File: src/rtl/envelope_pkg.sv
// Shared types and default sizing for the envelope bank and its per-channel engine.
package envelope_pkg;

    typedef enum logic [1:0] {
        StIdle,
        StRun,
        StHold
    } env_state_e;

    localparam int unsigned DEF_NUM_CH = 4;
    localparam int unsigned DEF_VOL_W  = 4;
    localparam int unsigned DEF_PER_W  = 3;

endpackage

File: src/rtl/envelope_channel.sv
// One volume-envelope engine: a tick-driven step counter with saturating volume.
// ENVELOPE_BANK_DONE_EN adds a registered done_o flag that is high while in hold.
module envelope_channel
    import envelope_pkg::*;
#(
    parameter int unsigned VOL_W = DEF_VOL_W,
    parameter int unsigned PER_W = DEF_PER_W
) (
    input  logic             clk_i,
    input  logic             reset_i,
    input  logic             env_tick_i,
    input  logic             trigger_i,
    input  logic             add_i,
    input  logic [PER_W-1:0] period_i,
    input  logic [VOL_W-1:0] start_i,
    output logic [VOL_W-1:0] volume_o
`ifdef ENVELOPE_BANK_DONE_EN
    ,
    output logic             done_o
`endif
);

    localparam logic [VOL_W-1:0] VolMax = '1;
    localparam logic [VOL_W-1:0] VolOne = VOL_W'(1);
    localparam logic [PER_W-1:0] CntOne = PER_W'(1);

    env_state_e       state_q, state_d;
    logic [VOL_W-1:0] vol_q, vol_d;
    logic [PER_W-1:0] cnt_q, cnt_d;
    logic [VOL_W-1:0] vol_step;
    logic             at_bound;

    always_comb begin
        state_d  = state_q;
        vol_d    = vol_q;
        cnt_d    = cnt_q;
        vol_step = vol_q;
        // Saturating step: never wraps past either end of the range.
        if (add_i && (vol_q != VolMax)) begin
            vol_step = vol_q + VolOne;
        end else if (!add_i && (vol_q != '0)) begin
            vol_step = vol_q - VolOne;
        end
        at_bound = add_i ? (vol_step == VolMax) : (vol_step == '0);

        if (trigger_i) begin
            vol_d   = start_i;
            cnt_d   = period_i;
            state_d = (period_i != '0) ? StRun : StHold;
        end else if ((state_q == StRun) && env_tick_i) begin
            if (cnt_q > CntOne) begin
                cnt_d = cnt_q - CntOne;
            end else if (period_i == '0) begin
                // A zero live period disables the envelope without a final step.
                cnt_d   = '0;
                state_d = StHold;
            end else begin
                vol_d = vol_step;
                cnt_d = period_i;
                if (at_bound) begin
                    state_d = StHold;
                end
            end
        end
    end

    always_ff @(posedge clk_i) begin
        if (reset_i) begin
            state_q <= StIdle;
            vol_q   <= '0;
            cnt_q   <= '0;
        end else begin
            state_q <= state_d;
            vol_q   <= vol_d;
            cnt_q   <= cnt_d;
        end
    end

    assign volume_o = vol_q;

`ifdef ENVELOPE_BANK_DONE_EN
    logic done_q;

    always_ff @(posedge clk_i) begin
        if (reset_i) begin
            done_q <= 1'b0;
        end else begin
            done_q <= (state_d == StHold);
        end
    end

    assign done_o = done_q;
`endif

endmodule

File: src/rtl/envelope_bank.sv
// Bank of NUM_CH independent envelope channels sharing one envelope tick.
// ENVELOPE_BANK_DONE_EN adds the per-channel done output.
module envelope_bank
    import envelope_pkg::*;
#(
    parameter int unsigned NUM_CH = DEF_NUM_CH,
    parameter int unsigned VOL_W  = DEF_VOL_W,
    parameter int unsigned PER_W  = DEF_PER_W
) (
    input  logic                    clk,
    input  logic                    reset,
    input  logic                    env_tick,
    input  logic [NUM_CH-1:0]       trigger,
    input  logic [NUM_CH-1:0]       envelope_add,
    input  logic [NUM_CH*PER_W-1:0] period,
    input  logic [NUM_CH*VOL_W-1:0] starting_volume,
    output logic [NUM_CH*VOL_W-1:0] volume
`ifdef ENVELOPE_BANK_DONE_EN
    ,
    output logic [NUM_CH-1:0]       done
`endif
);

    for (genvar i = 0; i < NUM_CH; i++) begin : g_ch
        envelope_channel #(
            .VOL_W(VOL_W),
            .PER_W(PER_W)
        ) u_ch (
            .clk_i     (clk),
            .reset_i   (reset),
            .env_tick_i(env_tick),
            .trigger_i (trigger[i]),
            .add_i     (envelope_add[i]),
            .period_i  (period[i*PER_W +: PER_W]),
            .start_i   (starting_volume[i*VOL_W +: VOL_W]),
            .volume_o  (volume[i*VOL_W +: VOL_W])
`ifdef ENVELOPE_BANK_DONE_EN
            ,
            .done_o    (done[i])
`endif
        );
    end

endmodule

File: config.mk
export PLATFORM = asap7
export DESIGN_NAME = envelope_bank
export DESIGN_NICKNAME = d
export VERILOG_FILES = /design/src/rtl/envelope_pkg.sv /design/src/rtl/envelope_channel.sv /design/src/rtl/envelope_bank.sv
export SDC_FILE = /design/constraint.sdc
export NUM_CORES = 1
export LEC_CHECK = 0
export BUFFER_PORTS_ARGS = -buffer_cell BUFx4_ASAP7_75t_R
export CELL_PAD_IN_SITES_DETAIL_PLACEMENT = 0
export CELL_PAD_IN_SITES_GLOBAL_PLACEMENT = 1
export CORE_ASPECT_RATIO = 0.7
export CORE_MARGIN = 1.2
export CORE_UTILIZATION = 44
export CORNER = BC
export CTS_CLUSTER_SIZE = 14
export DETAILED_ROUTE_END_ITERATION = 16
export PLACE_DENSITY = 0.87
export SYNTH_ARGS = -nofsm -noshare
export SYNTH_HDL_FRONTEND = slang
export SYNTH_SLANG_ARGS = --single-unit
export TNS_END_PERCENT = 50
File: constraint.sdc
# times in ps, capacitances in fF
create_clock -name clk -period 180 [get_ports clk]
set_input_delay 18 -clock clk [delete_from_list [all_inputs] [get_ports clk]]
set_output_delay 18 -clock clk [all_outputs]
set_load 1 [all_outputs]
File: asap7_excerpts/config.mk
# Excerpt of asap7/config.mk
# The design's config.mk overrides what is set with ?=.
export DONT_USE_CELLS          = *x1p*_ASAP7* *xp*_ASAP7*
export DONT_USE_CELLS          += SDF* ICG*
export IO_PLACER_H             ?= M4
export IO_PLACER_V             ?= M5
export PLACE_DENSITY ?= 0.60
export MIN_ROUTING_LAYER       ?= M2
export MIN_CLK_ROUTING_LAYER   ?= M4
export MAX_ROUTING_LAYER       ?= M7
File: asap7_excerpts/tech.lef
# Excerpt of asap7/lef/asap7_tech_1x_201209.lef
LAYER M1
  TYPE ROUTING ;
  DIRECTION VERTICAL ;
  PITCH 0.036 ;
  WIDTH 0.018 ;
END M1
LAYER M2
  TYPE ROUTING ;
  DIRECTION HORIZONTAL ;
  WIDTH 0.018 ;
  PITCH 0.045 0.036 ;
END M2
LAYER M3
  TYPE ROUTING ;
  DIRECTION VERTICAL ;
  PITCH 0.036 ;
  WIDTH 0.018 ;
END M3
LAYER M4
  TYPE ROUTING ;
  DIRECTION HORIZONTAL ;
  PITCH 0.048 ;
  WIDTH 0.024 ;
END M4
LAYER M5
  TYPE ROUTING ;
  DIRECTION VERTICAL ;
  PITCH 0.048 ;
  WIDTH 0.024 ;
END M5
LAYER M6
  TYPE ROUTING ;
  DIRECTION HORIZONTAL ;
  PITCH 0.064 ;
  WIDTH 0.032 ;
END M6
LAYER M7
  TYPE ROUTING ;
  DIRECTION VERTICAL ;
  PITCH 0.064 ;
  WIDTH 0.032 ;
  TYPE ROUTING ;
  DIRECTION VERTICAL ;
END M7
# Excerpt of asap7/lef/asap7sc7p5t_28_R_1x_220121a.lef
SITE asap7sc7p5t
  CLASS CORE ;
  SIZE 0.054 BY 0.270 ;
END asap7sc7p5t
File: asap7_excerpts/setRC.tcl
# Excerpt of asap7/setRC.tcl
# Resistance in kohm and capacitance in fF, per um of wire. Final timing uses extracted values instead.
set_layer_rc -layer M2 -resistance 4.62311E-02 -capacitance 1.84542E-01
set_layer_rc -layer M3 -resistance 3.63251E-02 -capacitance 1.53955E-01
set_layer_rc -layer M4 -resistance 2.03083E-02 -capacitance 1.89434E-01
set_layer_rc -layer M5 -resistance 1.93005E-02 -capacitance 1.71593E-01
set_layer_rc -layer M6 -resistance 1.18619E-02 -capacitance 1.76146E-01
set_layer_rc -layer M7 -resistance 1.25311E-02 -capacitance 1.47030E-01
set_wire_rc -signal -resistance 3.23151E-02 -capacitance 1.73323E-01
set_wire_rc -clock -resistance 5.13971E-02 -capacitance 1.44549E-01
File: asap7_excerpts/cells.lib
/* Excerpt of the cell library that the flow read, with its values unchanged. It holds, for a
   selection of cell families, the type with the most total area after synthesis (run 1). It also
   covers part of the worst setup path after synthesis (run 1). Some of that path's arcs have their
   delay table, with only the index points near the path's slews and loads. Of an arc's conditions,
   only those that set its delay on the path are kept. Further tables are examples, with their first
   few index points only. Units and nominal conditions, the same in each file, are given once. Other
   cells, attributes and tables are omitted. */
/* asap7/lib/NLDM/asap7sc7p5t_AO_RVT_FF_nldm_211120.lib.gz */
library (asap7sc7p5t_AO_RVT_FF_nldm_211120) {
  delay_model : table_lookup;
  capacitive_load_unit (1,ff);
  leakage_power_unit : "1pW";
  time_unit : "1ps";
  voltage_unit : "1V";
  input_threshold_pct_fall : 50;
  input_threshold_pct_rise : 50;
  nom_temperature : 0;
  nom_voltage : 0.77;
  output_threshold_pct_fall : 50;
  output_threshold_pct_rise : 50;
  slew_lower_threshold_pct_fall : 10;
  slew_lower_threshold_pct_rise : 10;
  slew_upper_threshold_pct_fall : 90;
  slew_upper_threshold_pct_rise : 90;
  operating_conditions (PVT_0P77V_0C) {
    process : 1;
    temperature : 0;
    voltage : 0.77;
  }
  lu_table_template (delay_template_7x7_x1) {
    variable_1 : input_net_transition;
    variable_2 : total_output_net_capacitance;
  }
  cell (AO21x1_ASAP7_75t_R) {
    area : 0.08748;
    leakage_power () {
      value : 82.0151;
    }
    pin (Y) {
      direction : output;
      function : "(A1 * A2) + (B)";
      max_capacitance : 46.08;
    }
    pin (A1) {
      direction : input;
      capacitance : 0.620008;
    }
    pin (A2) {
      direction : input;
      capacitance : 0.634173;
    }
    pin (B) {
      direction : input;
      capacitance : 0.634463;
    }
  }
  cell (AO221x1_ASAP7_75t_R) {
    area : 0.1458;
    pin (Y) {
      direction : output;
      function : "(A1 * A2) + (B1 * B2) + (C)";
      max_capacitance : 46.08;
      timing () {
        related_pin : "C";
        timing_sense : positive_unate;
        timing_type : combinational;
        when : "(A1 * !A2 * B1 * !B2)";
        cell_fall (delay_template_7x7_x1) {
          index_1 ("20, 40");
          index_2 ("0.72, 1.44, 2.88");
          values ( \
            "24.3661, 26.9338, 31.2034", \
            "28.2095, 30.8302, 35.1951" \
          );
        }
      }
    }
    pin (A1) {
      direction : input;
      capacitance : 0.524398;
    }
    pin (A2) {
      direction : input;
      capacitance : 0.490212;
    }
    pin (B1) {
      direction : input;
      capacitance : 0.570435;
    }
    pin (B2) {
      direction : input;
      capacitance : 0.537586;
    }
    pin (C) {
      direction : input;
      capacitance : 0.534412;
    }
  }
  cell (AOI21x1_ASAP7_75t_R) {
    area : 0.11664;
    pin (Y) {
      direction : output;
      function : "(!A1 * !B) + (!A2 * !B)";
      max_capacitance : 23.04;
      timing () {
        related_pin : "A2";
        timing_sense : negative_unate;
        timing_type : combinational;
        cell_fall (delay_template_7x7_x1) {
          index_1 ("10, 20");
          index_2 ("2.88, 5.76, 11.52");
          values ( \
            "11.4528, 17.2284, 28.7081", \
            "13.3079, 19.2672, 30.7599" \
          );
        }
      }
    }
    pin (A1) {
      direction : input;
      capacitance : 1.23979;
    }
    pin (A2) {
      direction : input;
      capacitance : 1.08977;
    }
    pin (B) {
      direction : input;
      capacitance : 1.24162;
    }
  }
}
/* asap7/lib/NLDM/asap7sc7p5t_OA_RVT_FF_nldm_211120.lib.gz */
library (asap7sc7p5t_OA_RVT_FF_nldm_211120) {
  lu_table_template (delay_template_7x7_x1) {
    variable_1 : input_net_transition;
    variable_2 : total_output_net_capacitance;
  }
  cell (OA211x2_ASAP7_75t_R) {
    area : 0.11664;
    leakage_power () {
      value : 109.87;
    }
    pin (Y) {
      direction : output;
      function : "(A1 * B * C) + (A2 * B * C)";
      max_capacitance : 92.16;
      timing () {
        related_pin : "B";
        timing_sense : positive_unate;
        timing_type : combinational;
        when : "(A1 * A2 * C)";
        cell_fall (delay_template_7x7_x1) {
          index_1 ("5, 10");
          index_2 ("1.44, 2.88, 5.76");
          values ( \
            "25.5709, 28.4498, 33.0229", \
            "27.1545, 30.0301, 34.6137" \
          );
        }
      }
    }
    pin (A1) {
      direction : input;
      capacitance : 0.541166;
    }
    pin (A2) {
      direction : input;
      capacitance : 0.570419;
    }
    pin (B) {
      direction : input;
      capacitance : 0.437017;
    }
    pin (C) {
      direction : input;
      capacitance : 0.447261;
    }
  }
}
/* asap7/lib/NLDM/asap7sc7p5t_SIMPLE_RVT_FF_nldm_211120.lib.gz */
library (asap7sc7p5t_SIMPLE_RVT_FF_nldm_250407) {
  lu_table_template (delay_template_7x7) {
    variable_1 : input_net_transition;
    variable_2 : total_output_net_capacitance;
  }
  cell (AND2x4_ASAP7_75t_R) {
    area : 0.1458;
    pin (Y) {
      direction : output;
      function : "(A * B)";
      max_capacitance : 184.32;
      timing () {
        related_pin : "B";
        timing_sense : positive_unate;
        timing_type : combinational;
        cell_rise (delay_template_7x7) {
          index_1 ("10, 20, 40");
          index_2 ("2.88, 5.76, 11.52");
          values ( \
            "15.5063, 17.9984, 22.314", \
            "18.0845, 20.5913, 24.9055", \
            "21.4356, 23.9774, 28.3677" \
          );
        }
      }
    }
    pin (A) {
      direction : input;
      capacitance : 1.12829;
    }
    pin (B) {
      direction : input;
      capacitance : 1.0873;
    }
  }
}
/* asap7/lib/NLDM/asap7sc7p5t_SEQ_RVT_FF_nldm_220123.lib */
library (asap7sc7p5t_SEQ_RVT_FF_nldm_220123) {
  lu_table_template (delay_template_7x7) {
    variable_1 : input_net_transition;
    variable_2 : total_output_net_capacitance;
  }
  power_lut_template (passive_power_template_7x1) {
    variable_1 : input_transition_time;
  }
  cell (DFFHQNx1_ASAP7_75t_R) {
    area : 0.2916;
    leakage_power () {
      value : 150.698;
    }
    pin (QN) {
      direction : output;
      function : "IQN";
      max_capacitance : 46.08;
      timing () {
        related_pin : "CLK";
        timing_sense : non_unate;
        timing_type : rising_edge;
        cell_rise (delay_template_7x7) {
          index_1 ("5, 10");
          index_2 ("2.88, 5.76");
          values ( \
            "42.5329, 51.6495", \
            "44.0722, 53.2093" \
          );
        }
      }
    }
    pin (CLK) {
      direction : input;
      capacitance : 0.52201;
      internal_power () {
        when : "(!D * !QN)";
        fall_power (passive_power_template_7x1) {
          index_1 ("5, 10, 20");
          values ( \
            "0.729938, 0.724046, 0.718802" \
          );
        }
      }
    }
    pin (D) {
      direction : input;
      capacitance : 0.62135;
    }
    ff (IQN,IQNN) {
      clocked_on : "CLK";
      next_state : "!D";
    }
  }
}
# Word-level counts from Yosys, hierarchy flattened

Cells that the tools add are included.

Register bits after elaboration: 36
Input bits: 39
Output and inout port bits: 16
Word-level logic and storage cells: 164

Add/subtract/negate cells: 12
Order comparisons: 4
Equal/unequal tests: 20
Multiplexer cells: 68
Reductions and logical operators: 48

Operators by type and width:

| cell                  | number |
|---|---|
| $mux W4               | 24 |
| $mux W2               | 24 |
| $mux W3               | 16 |
| $reduce_and A3 Y1     | 8 |
| $reduce_bool A3 Y1    | 8 |
| $add A4 B1 Y4 const B | 4 |
| $eq A4 B4 Y1 const B  | 4 |
| $logic_not A4 Y1      | 4 |
| $ne A2 B2 Y1 const B  | 8 |
| $ne A4 B4 Y1 const B  | 4 |
| $reduce_bool A4 Y1    | 4 |
| $sub A4 B1 Y4 const B | 4 |
| $gt A3 B1 Y1 const B  | 4 |
| $logic_and A1 B1 Y1   | 12 |
| $logic_not A3 Y1      | 4 |
| $sub A3 B1 Y3 const B | 4 |
| $eq A2 B1 Y1 const B  | 4 |
| $reduce_bool A2 Y1    | 4 |
| $logic_not A1 Y1      | 4 |
| $mux W1               | 4 |

# Longest topological paths before layout

Gate-level depths: netlist (run 1).

Word-level depth: 11
Gate-level depth with buffers: 7
Depth with buffers taken out: 5

# By module

Synthesis (run 1) repeated with hierarchy kept, for this count alone.

Cells, all modules: 368
Area total of the unflattened synthesis: 43.798 um^2

Modules (own cells, without submodules):

| module           | instances | cells an instance | area an instance (um^2) | seq. area each (um^2) |
|---|---|---|---|---|
| envelope_channel | 4         | 92                | 10.950                  | 2.624 |

# Worst setup path before layout (run 1)

Ideal clock, no wire load.

Path kind: register to register
Start point: register g_ch[0].u_ch.cnt_q[1]
End point: register g_ch[0].u_ch.vol_q[0]
Setup time: 10.1 ps
Arrival time: 151.7 ps
Data required time: 169.9 ps
Path slack: 18.2 ps
Stages on the path, launching flop included: 6
Buffers on the path: 0
Period minus slack after synthesis: 161.8 ps
Cells stage by stage: DFFHQNx1 -> AND2x4 -> AND4x2 -> AOI21x1 -> AO221x1 -> OA211x2

Word-level cells in the longest chain between the ends: 3

RTL lines:

| what                               | line                   | source |
|---|---|---|
| from (decl)                        | envelope_channel.sv:29 | `logic [PER_W-1:0] cnt_q, cnt_d;` |
| from (signal assigned)             | envelope_channel.sv:75 | `cnt_q <= cnt_d;` |
| $gt A3 B1 Y1                       | envelope_channel.sv:51 | `if (cnt_q > CntOne) begin` |
| $ne A2 B2 Y1 (no source line)      | --                     |  |
| $reduce_and A3 Y1 (no source line) | --                     |  |
| to (signal assigned)               | envelope_channel.sv:74 | `vol_q <= vol_d;` |
| to (decl)                          | envelope_channel.sv:28 | `logic [VOL_W-1:0] vol_q, vol_d;` |

No other way between the ends.
A chain may end at the register's enable or synchronous reset.

# Worst setup path in the final report (run 1)

Start point: register g_ch[3].u_ch.vol_q[3]
End point: output port volume[15]

RTL lines:

| what                   | line                   | source |
|---|---|---|
| from (decl)            | envelope_channel.sv:28 |  |
| from (signal assigned) | envelope_channel.sv:74 |  |
| to (decl)              | envelope_bank.sv:17    | `output logic [NUM_CH*VOL_W-1:0] volume` |

No word-level cell between the ends.

# Cells and area after synthesis (run 1), for the excerpt's cell types

Instances and area:

| cell             | number | total area (um^2) |
|---|---|---|
| DFFHQNx1         | 36     | 10.498 |
| AO21x1           | 32     | 2.799 |
| AOI21x1          | 19     | 2.216 |
| OA211x2          | 17     | 1.983 |
| AO221x1          | 10     | 1.458 |
| AND2x4           | 1      | 0.146 |
| other types (31) | 228    | 22.337 |
| all cells        | 343    | 41.436 |

# Slew, load and delay along the worst setup path after synthesis (run 1)

Ideal clock, no wire load.

Path kind: register to register
Clock arrival at the launching flip-flop: 0.0 ps

Arc by arc:

| cell     | pins      | edges        | input slew (ps) | fanout | output load (fF) | cell delay (ps) | output arrival (ps) |
|---|---|---|---|---|---|---|---|
| DFFHQNx1 | CLK -> QN | rise -> rise | 0.0             | 4      | 3.00             | 41.4            | 41.4 |
| AND2x4   | B -> Y    | rise -> rise | 26.6            | 3      | 2.81             | 19.1            | 60.5 |
| AND4x2   | D -> Y    | rise -> rise | 8.7             | 3      | 2.28             | 28.7            | 89.2 |
| AOI21x1  | A2 -> Y   | rise -> fall | 14.7            | 5      | 3.77             | 14.1            | 103.3 |
| AO221x1  | C -> Y    | fall -> fall | 21.9            | 1      | 0.43             | 23.7            | 127.0 |
| OA211x2  | B -> Y    | fall -> fall | 7.5             | 1      | 0.62             | 24.7            | 151.7 |

Arrival time: 151.7 ps
Data required time: 169.9 ps
Path slack: 18.2 ps

==> results of run 1 <==
-- logic make-up (layout without fill, tap and decap cells) --
logic type	Yosys count	in the layout
AOI/OAI and AO/OA	124	124
and+or+nand+nor	107	107
xor gates and xnor gates	4	4
buffers and inverters	72	128
DFF	36	36
-- Yosys cell counts, types with 7 or more instances --
master	instances
DFFHQNx1	36
OR4x1	13
AO21x1	32
BUFx6f	8
AND2x2	7
NAND2x1	19
BUFx3	8
INVx2	10
AO221x1	10
AOI21x1	19
OR3x1	13
INVx1	29
OA21x2	19
AND4x1	16
AND3x1	14
BUFx2	10
OA211x2	17
-- power by group through the flow --
stage	clock (W)	sequential, W	combinational [W]
2_1_floorplan	0	0.000365	0.000289
3_3_place_gp	0	0.000384	0.000337
3_5_place_dp	0	0.000384	0.000340
4_1_cts	0.000226	0.000374	0.000343
5_1_grt	0.000235	0.000376	0.000360
6_report	0.000225	0.000374	0.000343
-- registers in the layout, indices dropped and copies added, names as in the netlist --
register,flops
g_ch.u_ch.volume_o,16
g_ch.u_ch.cnt_q,12
g_ch.u_ch.state_q,8
-- timing repair --
item                                   4_1_cts  5_1_grt
setup buffers                                0        0
endpoints found under the hold margin        7        0
hold buffers                                 5        0
-- metal layers --
metal | wire length (um) | up-vias
M4 | 103 | 34
M6 | 0 | 0
M5 | 32 | 0
M1 | - | 1367
M7 | 0 | -
M3 | 362 | 220
M2 | 386 | 1878
-- worst paths after layout --
| check | slack (ps) | end | from |
|---|---|---|---|
| setup / recovery | 11 | volume[15] | g_ch[3].u_ch.volume_o[3] |
| hold / removal | 0.5 | g_ch[3].u_ch.volume_o[1] | starting_volume[13] |
| setup reg to reg | 13 | g_ch[3].u_ch.state_q[1] | g_ch[3].u_ch.volume_o[2] |
| hold reg to reg | 46 | g_ch[0].u_ch.state_q[0] | g_ch[0].u_ch.state_q[0] |
-- cell type report --
class / count / area, um2 / share of cell area, %
timing repair buffer: 74 / 7.19 / 14.8
tap: 58 / 1.69 / 3.48
sequential: 36 / 10.5 / 21.6
multi-input combinational: 235 / 26.0 / 53.4
clock buffer: 7 / 0.816 / 1.68
inverter: 46 / 2.39 / 4.92
clock inverter: 1 / 0.0729 / 0.150
-- cell usage in the layout (no fill, tap or decap), types with 2 or more instances in the layout --
cell      count
OR5x1         3
OA31x2        3
AOI221x1      6
BUFx4        59
NOR2x1        6
OAI21x1       3
INVx1        29
OR3x1        13
AO32x1        3
AND4x1       16
NAND2x1      19
AOI21x1      19
BUFx3        15
AND2x2        7
XNOR2x2       4
OA21x2       19
AOI211x1      5
OR2x2         4
BUFx2         6
AO221x1      10
OA22x2        4
AND3x1       14
AO21x1       32
NOR3x1        2
AO22x1        3
INVx4         2
OR4x1        13
DFFHQNx1     36
OA211x2      17
INVx2        10
INVx3         6
AND3x2        5
-- stage by stage --
step                      power, W  cells  utilization (%)
final                     0.000942    457             53.7
after global routing      0.000970    457             53.7
after CTS                 0.000943    457             53.7
after detailed placement  0.000723    444             52.3
after global placement    0.000721    444             52.3
after floorplan           0.000654    343                -
-- worst min-delay path: cells and delay by family --
family | cells | cell delay [ps]
AO/OA/AOI/OAI | 2 | 20
buffers and inverters | 1 | 16
==> reports/metrics.cfg, run 1 <==
[run_status]
outcome = completed

[synthesis]
synth-simple-area-share_pct = 25.3
postSynthAreaPerCell_um2 = 0.121
synth_area_um2 = 41.4
synth_comb_area_leader = compound AO/OA/AOI/OAI gates
ys_ff_latch = 36
seq_area_frac_synth_pct = 25.3
ys_top_cells_by_area = DFFHQNx1, AO21x1, AOI21x1, OA211x2, OA21x2
async_flop_share_pct = 0
yosysTopAreaCell = DFFHQNx1
synth_nets = 382
synth_flop_cell = DFFHQNx1
synth_xor_area_share_pct = 1.55
synthCells = 343
synth_compound_area_share_pct = 35.8
synthDistinctLibCells = 37
yosysTopAreaCellShare_pct = 25.3
ys_warn_count = 1
yosys.area_share.adder_pct = 0

[power_and_ir_drop]
power_density_nw_per_um2 = 19400
p_leak_nw = 28.9
clkPwrFrac_pct = 23.8
peakVddDrop_mv = 4.67
combPwrFrac_pct = 36.5
p_sw_w = 0.000305
swShare_pct = 32.4
power.internal_w = 0.000636
pwr-share-seq_pct = 39.7

[worst_setup_path]
arrival_ps = 151
path_buf_inv = 2
crit_required_ps = 162
critPathSlowestCell = DFFHQNx1
slowest_delay_ps = 53
reg2reg_depth = 5
path_max_fanout = 6
path_cells = INVx1 -> BUFx4
path_delay_family = buffers and inverters
crit_type = register to output port
end_kind = output port
cp.depth = 2
critPathLaunchType = register

[timing]
worstMarginPinSlew_ps = 65.1
finalCritPeriodShare_pct = 93.7
hold_viol_final = 0
setup_viol = 0
period_minus_slack_ps = 169
relSlewSlack_pct = 79.7
slew_viol_final = 0
max_freq_mhz = 5930
finClkSkew_ps = 2.82
whs_ps = 0.464
fin_setup_tns_ps = 0
rsz0062_at_grt = false
layout_setup_ws_ps = 11.4

[global_route]
globalRoute.busiestLayer = M2
grt_pass1_vias = 3066
grt_overflow = 0
m3_usage_pct = 11.5
use_m4_pct = 3.11
grtUsagem2_pct = 19.7
grtUsageTotal_pct = 7.44
grt_max_degree = 19
grt_pass1_wl_mm = 1.45

[clock_tree]
clk_path_buf_depth = 2
root_buffer = BUFx4
clk_pin_slew_worst_paths_ps = 18
cts_inserted_buffers = 5
htree_levels = 2
postCtsResizedCells = 0
cts_tree = built
cts_sinks = 36
clkLatencyLatePin_ps = 43

[die]
die_y_um = 10.5
io_pins = 55
core_um2 = 90.5
die_w_um = 14.0
row_count = 29
initial_utilization_pct = 45.8
fp.dieArea_um2 = 147

[cells_and_area]
nNetsFinal = 437
design_area_um2 = 48.6
drive_gt1_share_pct = 41.9
diodes = 0
syn_to_final_growth_pct = 17.3
fillers = 469

[placed_design]
port_buffers = 54
hpwlAfterDp_um = 663
dp_slack_ps = 12.9
placed_cell_area_um2 = 47.4
place_congestion = 0.510

[detailed_routing]
vias = 3499
drc = 0
drtIter0Drc = 128
vias_per_cell = 7.66
first_pass_iters = 3
avgRoutedWirePerCell_um = 1.93
routed_wl_um = 884
ant_nets = 0

[min_path]
min_path_type = input port to register
min_path_cells = 3

[flow_run]
drv_cap = 0

No activity file was read; power rests on OpenSTA's default activity.
==> run 2, diff against run 1 <==
--- a/config.mk
+++ b/config.mk
@@ -5,6 +5,7 @@
 export SDC_FILE = /design/constraint.sdc
 export NUM_CORES = 1
 export LEC_CHECK = 0
+export ABC_AREA = 1
 export BUFFER_PORTS_ARGS = -buffer_cell BUFx4_ASAP7_75t_R
 export CELL_PAD_IN_SITES_DETAIL_PLACEMENT = 0
 export CELL_PAD_IN_SITES_GLOBAL_PLACEMENT = 1
@@ -14,7 +15,7 @@
 export CORNER = BC
 export CTS_CLUSTER_SIZE = 14
 export DETAILED_ROUTE_END_ITERATION = 16
-export PLACE_DENSITY = 0.87
+export PLACE_DENSITY = 0.88
 export SYNTH_ARGS = -nofsm -noshare
 export SYNTH_HDL_FRONTEND = slang
 export SYNTH_SLANG_ARGS = --single-unit
==> run 2 against run 1 <==
Net effect:
- the flow now finishes with violations (negative setup slack)
- via count is 13% higher
- largest power group is now combinational cells
- wire length is 9.2% higher
- power up 30%
- largest cell class unchanged
==> reports/metrics.cfg, run 2 <==
[power_and_ir_drop]
swShare_pct = 34.8  ; +2.4 points
combPwrFrac_pct = 47.4  ; +11 points
p_leak_nw = 40.7  ; +41%
power_density_nw_per_um2 = 19800  ; +2.0%
pwr-share-seq_pct = 30.0  ; -9.7 points
power.internal_w = 0.000796  ; +25%
peakVddDrop_mv = 5.40  ; +16%
p_sw_w = 0.000426  ; +39%
clkPwrFrac_pct = 22.6  ; -1.2 points

[die]
die_w_um = 14.7  ; +5.0%
row_count = 31  ; +6.9%
initial_utilization_pct = 45.6  ; -0.23 points
io_pins = 55  ; unchanged
core_um2 = 102  ; +13%
fp.dieArea_um2 = 162  ; +9.8%
die_y_um = 11.0  ; +4.6%

[detailed_routing]
first_pass_iters = 4  ; +1
wl_m3_um = 421  ; +16%
drc = 0  ; unchanged
vias_per_cell = 6.24  ; -19%
ant_nets = 0  ; unchanged
wl_m2_um = 409  ; +6.0%
wl_m4_um = 89  ; -14%
routed_wl_um = 965  ; +9.2%
avgRoutedWirePerCell_um = 1.52  ; -21%
drtIter0Drc = 37  ; -71%
vias = 3956  ; +13%

[cells_and_area]
nNetsFinal = 610  ; +40%
final_util_pct = 60.5  ; +6.8 points
diodes = 0  ; unchanged
mostFrequentLayoutCell = BUFx3
design_area_um2 = 61.8  ; +27%
syn_to_final_growth_pct = 32.8
fillers = 585  ; +25%
layout_common_cells = BUFx3, INVx1, BUFx4
drive_gt1_share_pct = 42.5  ; +0.63 points
largest_reg_flops = 16  ; unchanged

[worst_setup_path]
crit_path_start = g_ch[1].u_ch.volume_o[1]
path_cells = NOR2x2 -> AND2x4 -> AOI21x1 -> AOI21x1 -> XOR2x2 -> AND2x4 -> OAI21x1 -> NAND2x1 -> AOI21x1
path_common_cell = AOI21x1
arrival_ps = 229  ; +79 ps
path_max_fanout = 4  ; -2
path_delay_family = simple AND/OR/NAND/NOR gates
critPathSlowestCell = DFFHQNx2
crit_required_ps = 212  ; +50 ps
crit_type = register to register
end_kind = register
critPathLaunchType = register
reg2reg_from = g_ch[1].u_ch.volume_o[1]
slowest_delay_ps = 53  ; about the same
path_buf_inv = 0  ; -2

[synthesis]
seq_area_frac_synth_pct = 22.6  ; -2.8 points
synthDistinctLibCells = 33  ; -11%
yosysTopAreaCell = DFFHQNx1
async_flop_share_pct = 0  ; unchanged
synth_area_um2 = 46.5  ; +12%
postSynthAreaPerCell_um2 = 0.107  ; -12%
synth_most_common_cell = INVx1
synthTopCellsByCount = INVx1, NAND2x1, AO21x1, NOR2x1, DFFHQNx1
yosysTopAreaCellShare_pct = 22.6  ; -2.8 points
ys_warn_count = 1  ; unchanged
synth_nets = 475  ; +24%
synth_flop_cell = DFFHQNx1
ys_ff_latch = 36  ; unchanged
synthCells = 436  ; +27%
ys_top_cells_by_area = DFFHQNx1, NAND2x1, AO21x1, NOR2x1, AOI21x1

[timing]
rsz0062_at_grt = true
finalCritPeriodShare_pct = 110  ; +16 points
slew_viol_final = 0  ; unchanged
finClkSkew_ps = 2.27  ; -0.555 ps
worstMarginPinSlew_ps = 57.1  ; -7.98 ps
period_minus_slack_ps = 197  ; +28.5 ps
relSlewSlack_pct = 82.2  ; +2.5 points
max_freq_mhz = 5070  ; -14%
hold_viol_final = 0  ; unchanged
setup_viol = 16  ; +16
layout_setup_ws_ps = -17.1  ; -28.5 ps

[global_route]
grt_overflow = 0  ; unchanged
grtUsageTotal_pct = 7.69  ; +0.24 points
grt_pass1_wl_mm = 1.65  ; +14%
grt_pass1_vias = 3829  ; +25%
grt_max_degree = 19  ; unchanged

[placed_design]
port_buffers = 54  ; unchanged
hpwlAfterDp_um = 796  ; +20%
placed_cell_area_um2 = 59.2  ; +25%
place_congestion = 0.516  ; +1.2%

[clock_tree]
cts_inserted_buffers = 5  ; unchanged
clk_pin_slew_worst_paths_ps = 18  ; about the same
root_buffer = BUFx4
clk_path_buf_depth = 2  ; unchanged
cts_sinks = 36  ; unchanged
htree_levels = 2  ; unchanged
cts_tree = built
clkLatencyLatePin_ps = 42  ; about the same

[min_path]
min_from = reset
min_path_type = input port to register

[flow_run]
drv_cap = 0  ; unchanged

[run_status]
violations = negative setup slack
outcome = finished, violations left

==> run 2: cell types whose count changed after synthesis, sizes merged, moves of 10 or more <==
cell / previous run / this run
AND2: 8 / 18
AND4: 17 / 0
AO21: 32 / 44
AO221: 10 / 0
AOI21: 19 / 31
INV: 46 / 84
NAND2: 19 / 60
NOR2: 7 / 46
OA211: 17 / 4
OAI21: 3 / 17
OR3: 14 / 2
OR4: 13 / 2
==> run 2: through the flow <==
stage	power, W	setup WS, ps	TNS [ps]	instances	hold WS [ps]
floorplan	0.000773	-18.4	-114	436	33.3
global placement	0.000928	-17.1	-190	611	39.3
detailed placement	0.000934	-20.0	-227	611	39.3
CTS	0.00122	-17.8	-156	631	3.84
global route	0.00126	-23.2	-285	634	3.50
finish	0.00122	-17.1	-166	634	3.95
==> run 2: cell type report <==
type	count	area, um2	area share [%]
sequential	36	10.6	17.1
clock buffer	8	1.14	1.84
timing repair buffer	148	14.0	22.6
inverter	84	4.02	6.51
tap	62	1.81	2.92
multi-input combinational	296	30.3	49.1
==> run 2: timing repair <==
item	in CTS	in global routing
hold buffers	1	0
endpoints found under the setup margin	16	18
pin swaps	28	21
endpoints found under the hold margin	9	0
gates resized for setup	6	2
setup buffers	11	3
==> run 2: final timing paths <==
check / to / depth (start not counted) / slack, ps
setup / recovery: g_ch[1].u_ch.state_q[0] / 9 / -17
hold reg to reg: g_ch[0].u_ch.state_q[1] / 3 / 48
setup reg to reg: g_ch[1].u_ch.state_q[0] / 9 / -17
hold / removal: g_ch[0].u_ch.state_q[0] / 3 / 4
==> run 2: power by group through the flow <==
| stage | Clock (W) | Combinational (W) | Sequential (W) |
|---|---|---|---|
| after floorplan | 0 | 0.000406 | 0.000368 |
| after global placement | 0 | 0.000552 | 0.000377 |
| after detailed placement | 0 | 0.000556 | 0.000377 |
| after CTS | 0.000278 | 0.000576 | 0.000367 |
| after global routing | 0.000286 | 0.000606 | 0.000369 |
| final | 0.000276 | 0.000579 | 0.000367 |
==> run 2: kinds of logic after synthesis <==
kind of cell	after synthesis	synth area share (%)
compound gates	124	28.4
buf+inv	104	12.9
flops	36	22.6
xor+xnor	4	1.38
simple gates	168	34.8
==> run 2: tightest hold or removal path: stages <==
cell,delay [ps]
BUFx2,10
BUFx4,23
AOI21x1,8
==> run 2: per-layer routing <==
metal | share of wire (%) | global-route usage (%) | up-vias
M4 | 9.2 | 2.02 | 37
M6 | 0 | 0 | 0
M3 | 44 | 14.1 | 196
M2 | 42 | 18.6 | 2047
M5 | 4.6 | 2.75 | 0
M7 | 0 | 0 | -
M1 | - | - | 1676
==> run 3, diff against run 2 <==
==> constraint.sdc (replaced) <==
# times in ps, capacitances in fF
create_clock -name clk -period 205 [get_ports clk]
set_input_delay 0 -clock clk [delete_from_list [all_inputs] [get_ports clk]]
set_output_delay 0 -clock clk [all_outputs]
set_load 1 [all_outputs]
==> run 3 against run 2 <==
Net effect:
- the run now ends clean
- critical endpoint unchanged
- via count shrank 3.0%
- non-clock buffer count shrank 22
- clock skew shrank 0.32 ps
- count of clock-buffer cells in the layout is the same
- sequential cell count is the same
- maximum frequency shrank 2.8%
- design area shrank 4.8%
- setup slack gained 19 ps
==> reports/metrics.cfg, run 3 (synthesized netlist as in run 2, its figures left out) <==
[run_status]
outcome = completed

[global_route]
grt_overflow = 0  ; unchanged
grt_pass1_vias = 3528  ; -7.9%
grt_pass1_wl_mm = 1.54  ; -6.5%
grt_max_degree = 24  ; +5
grtUsageTotal_pct = 7.10  ; -0.58 points

[placed_design]
dp.cells = 559  ; -8.5%
dp_slack_ps = -2.36  ; +17.6 ps
port_buffers = 54  ; unchanged
hpwlAfterDp_um = 740  ; -7.0%
place_congestion = 0.512  ; -0.76%

[detailed_routing]
wl_m4_um = 81  ; -9.0%
wl_m3_um = 390  ; -7.4%
routed_wl_um = 918  ; -4.9%
drtIter0Drc = 87  ; +140%
ant_nets = 0  ; unchanged
first_pass_iters = 4  ; unchanged
drc = 0  ; unchanged
wl_m2_um = 415  ; +1.5%
vias = 3836  ; -3.0%
vias_per_cell = 6.27  ; +0.45%
avgRoutedWirePerCell_um = 1.50  ; -1.5%

[timing]
fin_setup_tns_ps = 0  ; +166 ps
finalCritPeriodShare_pct = 99.0  ; -11 points
setup_viol = 0  ; -16
slew_viol_final = 0  ; unchanged
max_freq_mhz = 4930  ; -2.8%
rsz0062_at_grt = true
whs_ps = 1.54  ; -2.41 ps
hold_viol_final = 0  ; unchanged
worstMarginPinSlew_ps = 49.6  ; -7.48 ps
relSlewSlack_pct = 84.5  ; +2.3 points
finClkSkew_ps = 1.95  ; -0.321 ps
layout_setup_ws_ps = 2.13  ; +19.2 ps
period_minus_slack_ps = 203  ; +5.76 ps

[cells_and_area]
syn_to_final_growth_pct = 26.5
fin_cells = 612  ; -3.5%
nNetsFinal = 588  ; -3.6%
largest_reg_flops = 16  ; unchanged
mostFrequentLayoutCell = INVx1
drive_gt1_share_pct = 39.3  ; -3.2 points
register_area_um2 = 10.6  ; unchanged
diodes = 0  ; unchanged
layout_common_cells = INVx1, BUFx4, NAND2x1
multiInputGateArea_um2 = 30.0  ; -0.96%
fillers = 534  ; -8.7%

[worst_setup_path]
path_buf_inv = 1  ; +1
arrival_ps = 236  ; +7 ps
crit_type = register to register
slowest_delay_ps = 46  ; -7 ps
path_max_fanout = 3  ; -1
crit_required_ps = 238  ; +26 ps
path_cells = BUFx3 -> NAND2x2 -> OAI21x1 -> XOR2x2 -> OAI21x1 -> NOR2x2 -> AND2x2 -> OAI21x1 -> NAND2x1 -> AOI21x1
critPathSlowestCell = DFFHQNx1
path_delay_family = compound AO/OA/AOI/OAI gates
path_common_cell = OAI21x1
end_kind = register
critPathLaunchType = register

[clock_tree]
clk_pin_slew_worst_paths_ps = 18  ; about the same
clk_path_buf_depth = 2  ; unchanged
htree_levels = 2  ; unchanged
cts_inserted_buffers = 5  ; unchanged
clkLatencyLatePin_ps = 42  ; about the same
cts_tree = built
root_buffer = BUFx4
cts_sinks = 36  ; unchanged

[die]
die_w_um = 14.7  ; unchanged
fp.dieArea_um2 = 162  ; unchanged
die_y_um = 11.0  ; unchanged
initial_utilization_pct = 45.6  ; unchanged
io_pins = 55  ; unchanged
row_count = 31  ; unchanged
core_um2 = 102  ; unchanged

[flow_run]
drv_cap = 0  ; unchanged

[power_and_ir_drop]
peakVddDrop_mv = 3.85  ; -29%
power_density_nw_per_um2 = 17400  ; -12%
p_leak_nw = 36.7  ; -9.8%

[min_path]
min_path_type = input port to register

run 3: cell types whose count changed in the layout (fill, tap and decap cells not counted):
cell and delta:
NOR2x1 +3, AND2x2 +2, INVx1 +2, AND2x4 -2, INVx2 -2, BUFx2 +37
NOR2x2 -3, BUFx3 -56, BUFx6f -3
run 3: path summary, 6_finish.rpt:
check | startpoint | to | slack [ps] | cells after the start
setup reg to reg | g_ch[1].u_ch.volume_o[0] | g_ch[1].u_ch.state_q[0] | 2 | 10
hold reg to reg | g_ch[3].u_ch.state_q[1] | g_ch[3].u_ch.state_q[1] | 48 | 3
hold / removal | period[2] | g_ch[0].u_ch.cnt_q[2] | 2 | 4
setup / recovery | g_ch[1].u_ch.volume_o[0] | g_ch[1].u_ch.state_q[0] | 2 | 10
run 3: routing by layer:
metal  track usage [%]  part of all wire, %
M6                   0                    0
M5                2.29                  3.4
M3                12.4                   42
M2                17.9                   45
M4                2.25                  8.8
M7                   0                    0
run 3: worst register-to-register path, stage delays in order (launching register included):
cell and delay (ps):
DFFHQNx1 46, BUFx3 19, NAND2x2 7, OAI21x1 17, XOR2x2 25, OAI21x1 17, NOR2x2 14, AND2x2 18
OAI21x1 13, NAND2x1 9, AOI21x1 9
run 3: final cells by class:
cell class	count	share of cell area, %
inverters	84	6.79
multi-input cells	296	51.0
clock buffers	8	1.93
repair buffers	126	19.2
well taps	62	3.07
flip-flops and latches	36	18.0
run 3: per-stage QoR:
| stage | util [%] | power [W] | instance area, um2 |
|---|---|---|---|
| global placement | 53.1 | 0.000762 | 54.2 |
| CTS | 56.9 | 0.00102 | 58.1 |
| finish | 57.6 | 0.00102 | 58.9 |
| floorplan | - | 0.000674 | 46.5 |
| global route | 57.6 | 0.00106 | 58.9 |
| detailed placement | 53.1 | 0.000765 | 54.2 |
run 3: power by group:
group,total (W),internal [W],switching (W)
Sequential,0.000324,0.000299,0.0000248
Clock,0.000239,0.000141,0.0000984
Combinational,0.000459,0.000222,0.000237
Total,0.00102,0.000663,0.000360
run 3: repair_timing:
action,CTS,global route
gates cloned,0,0
gates resized for setup,3,4
hold buffers,37,1
setup endpoints to repair,5,8
setup buffers,0,7
hold endpoints to repair,34,1
pin swaps,0,17
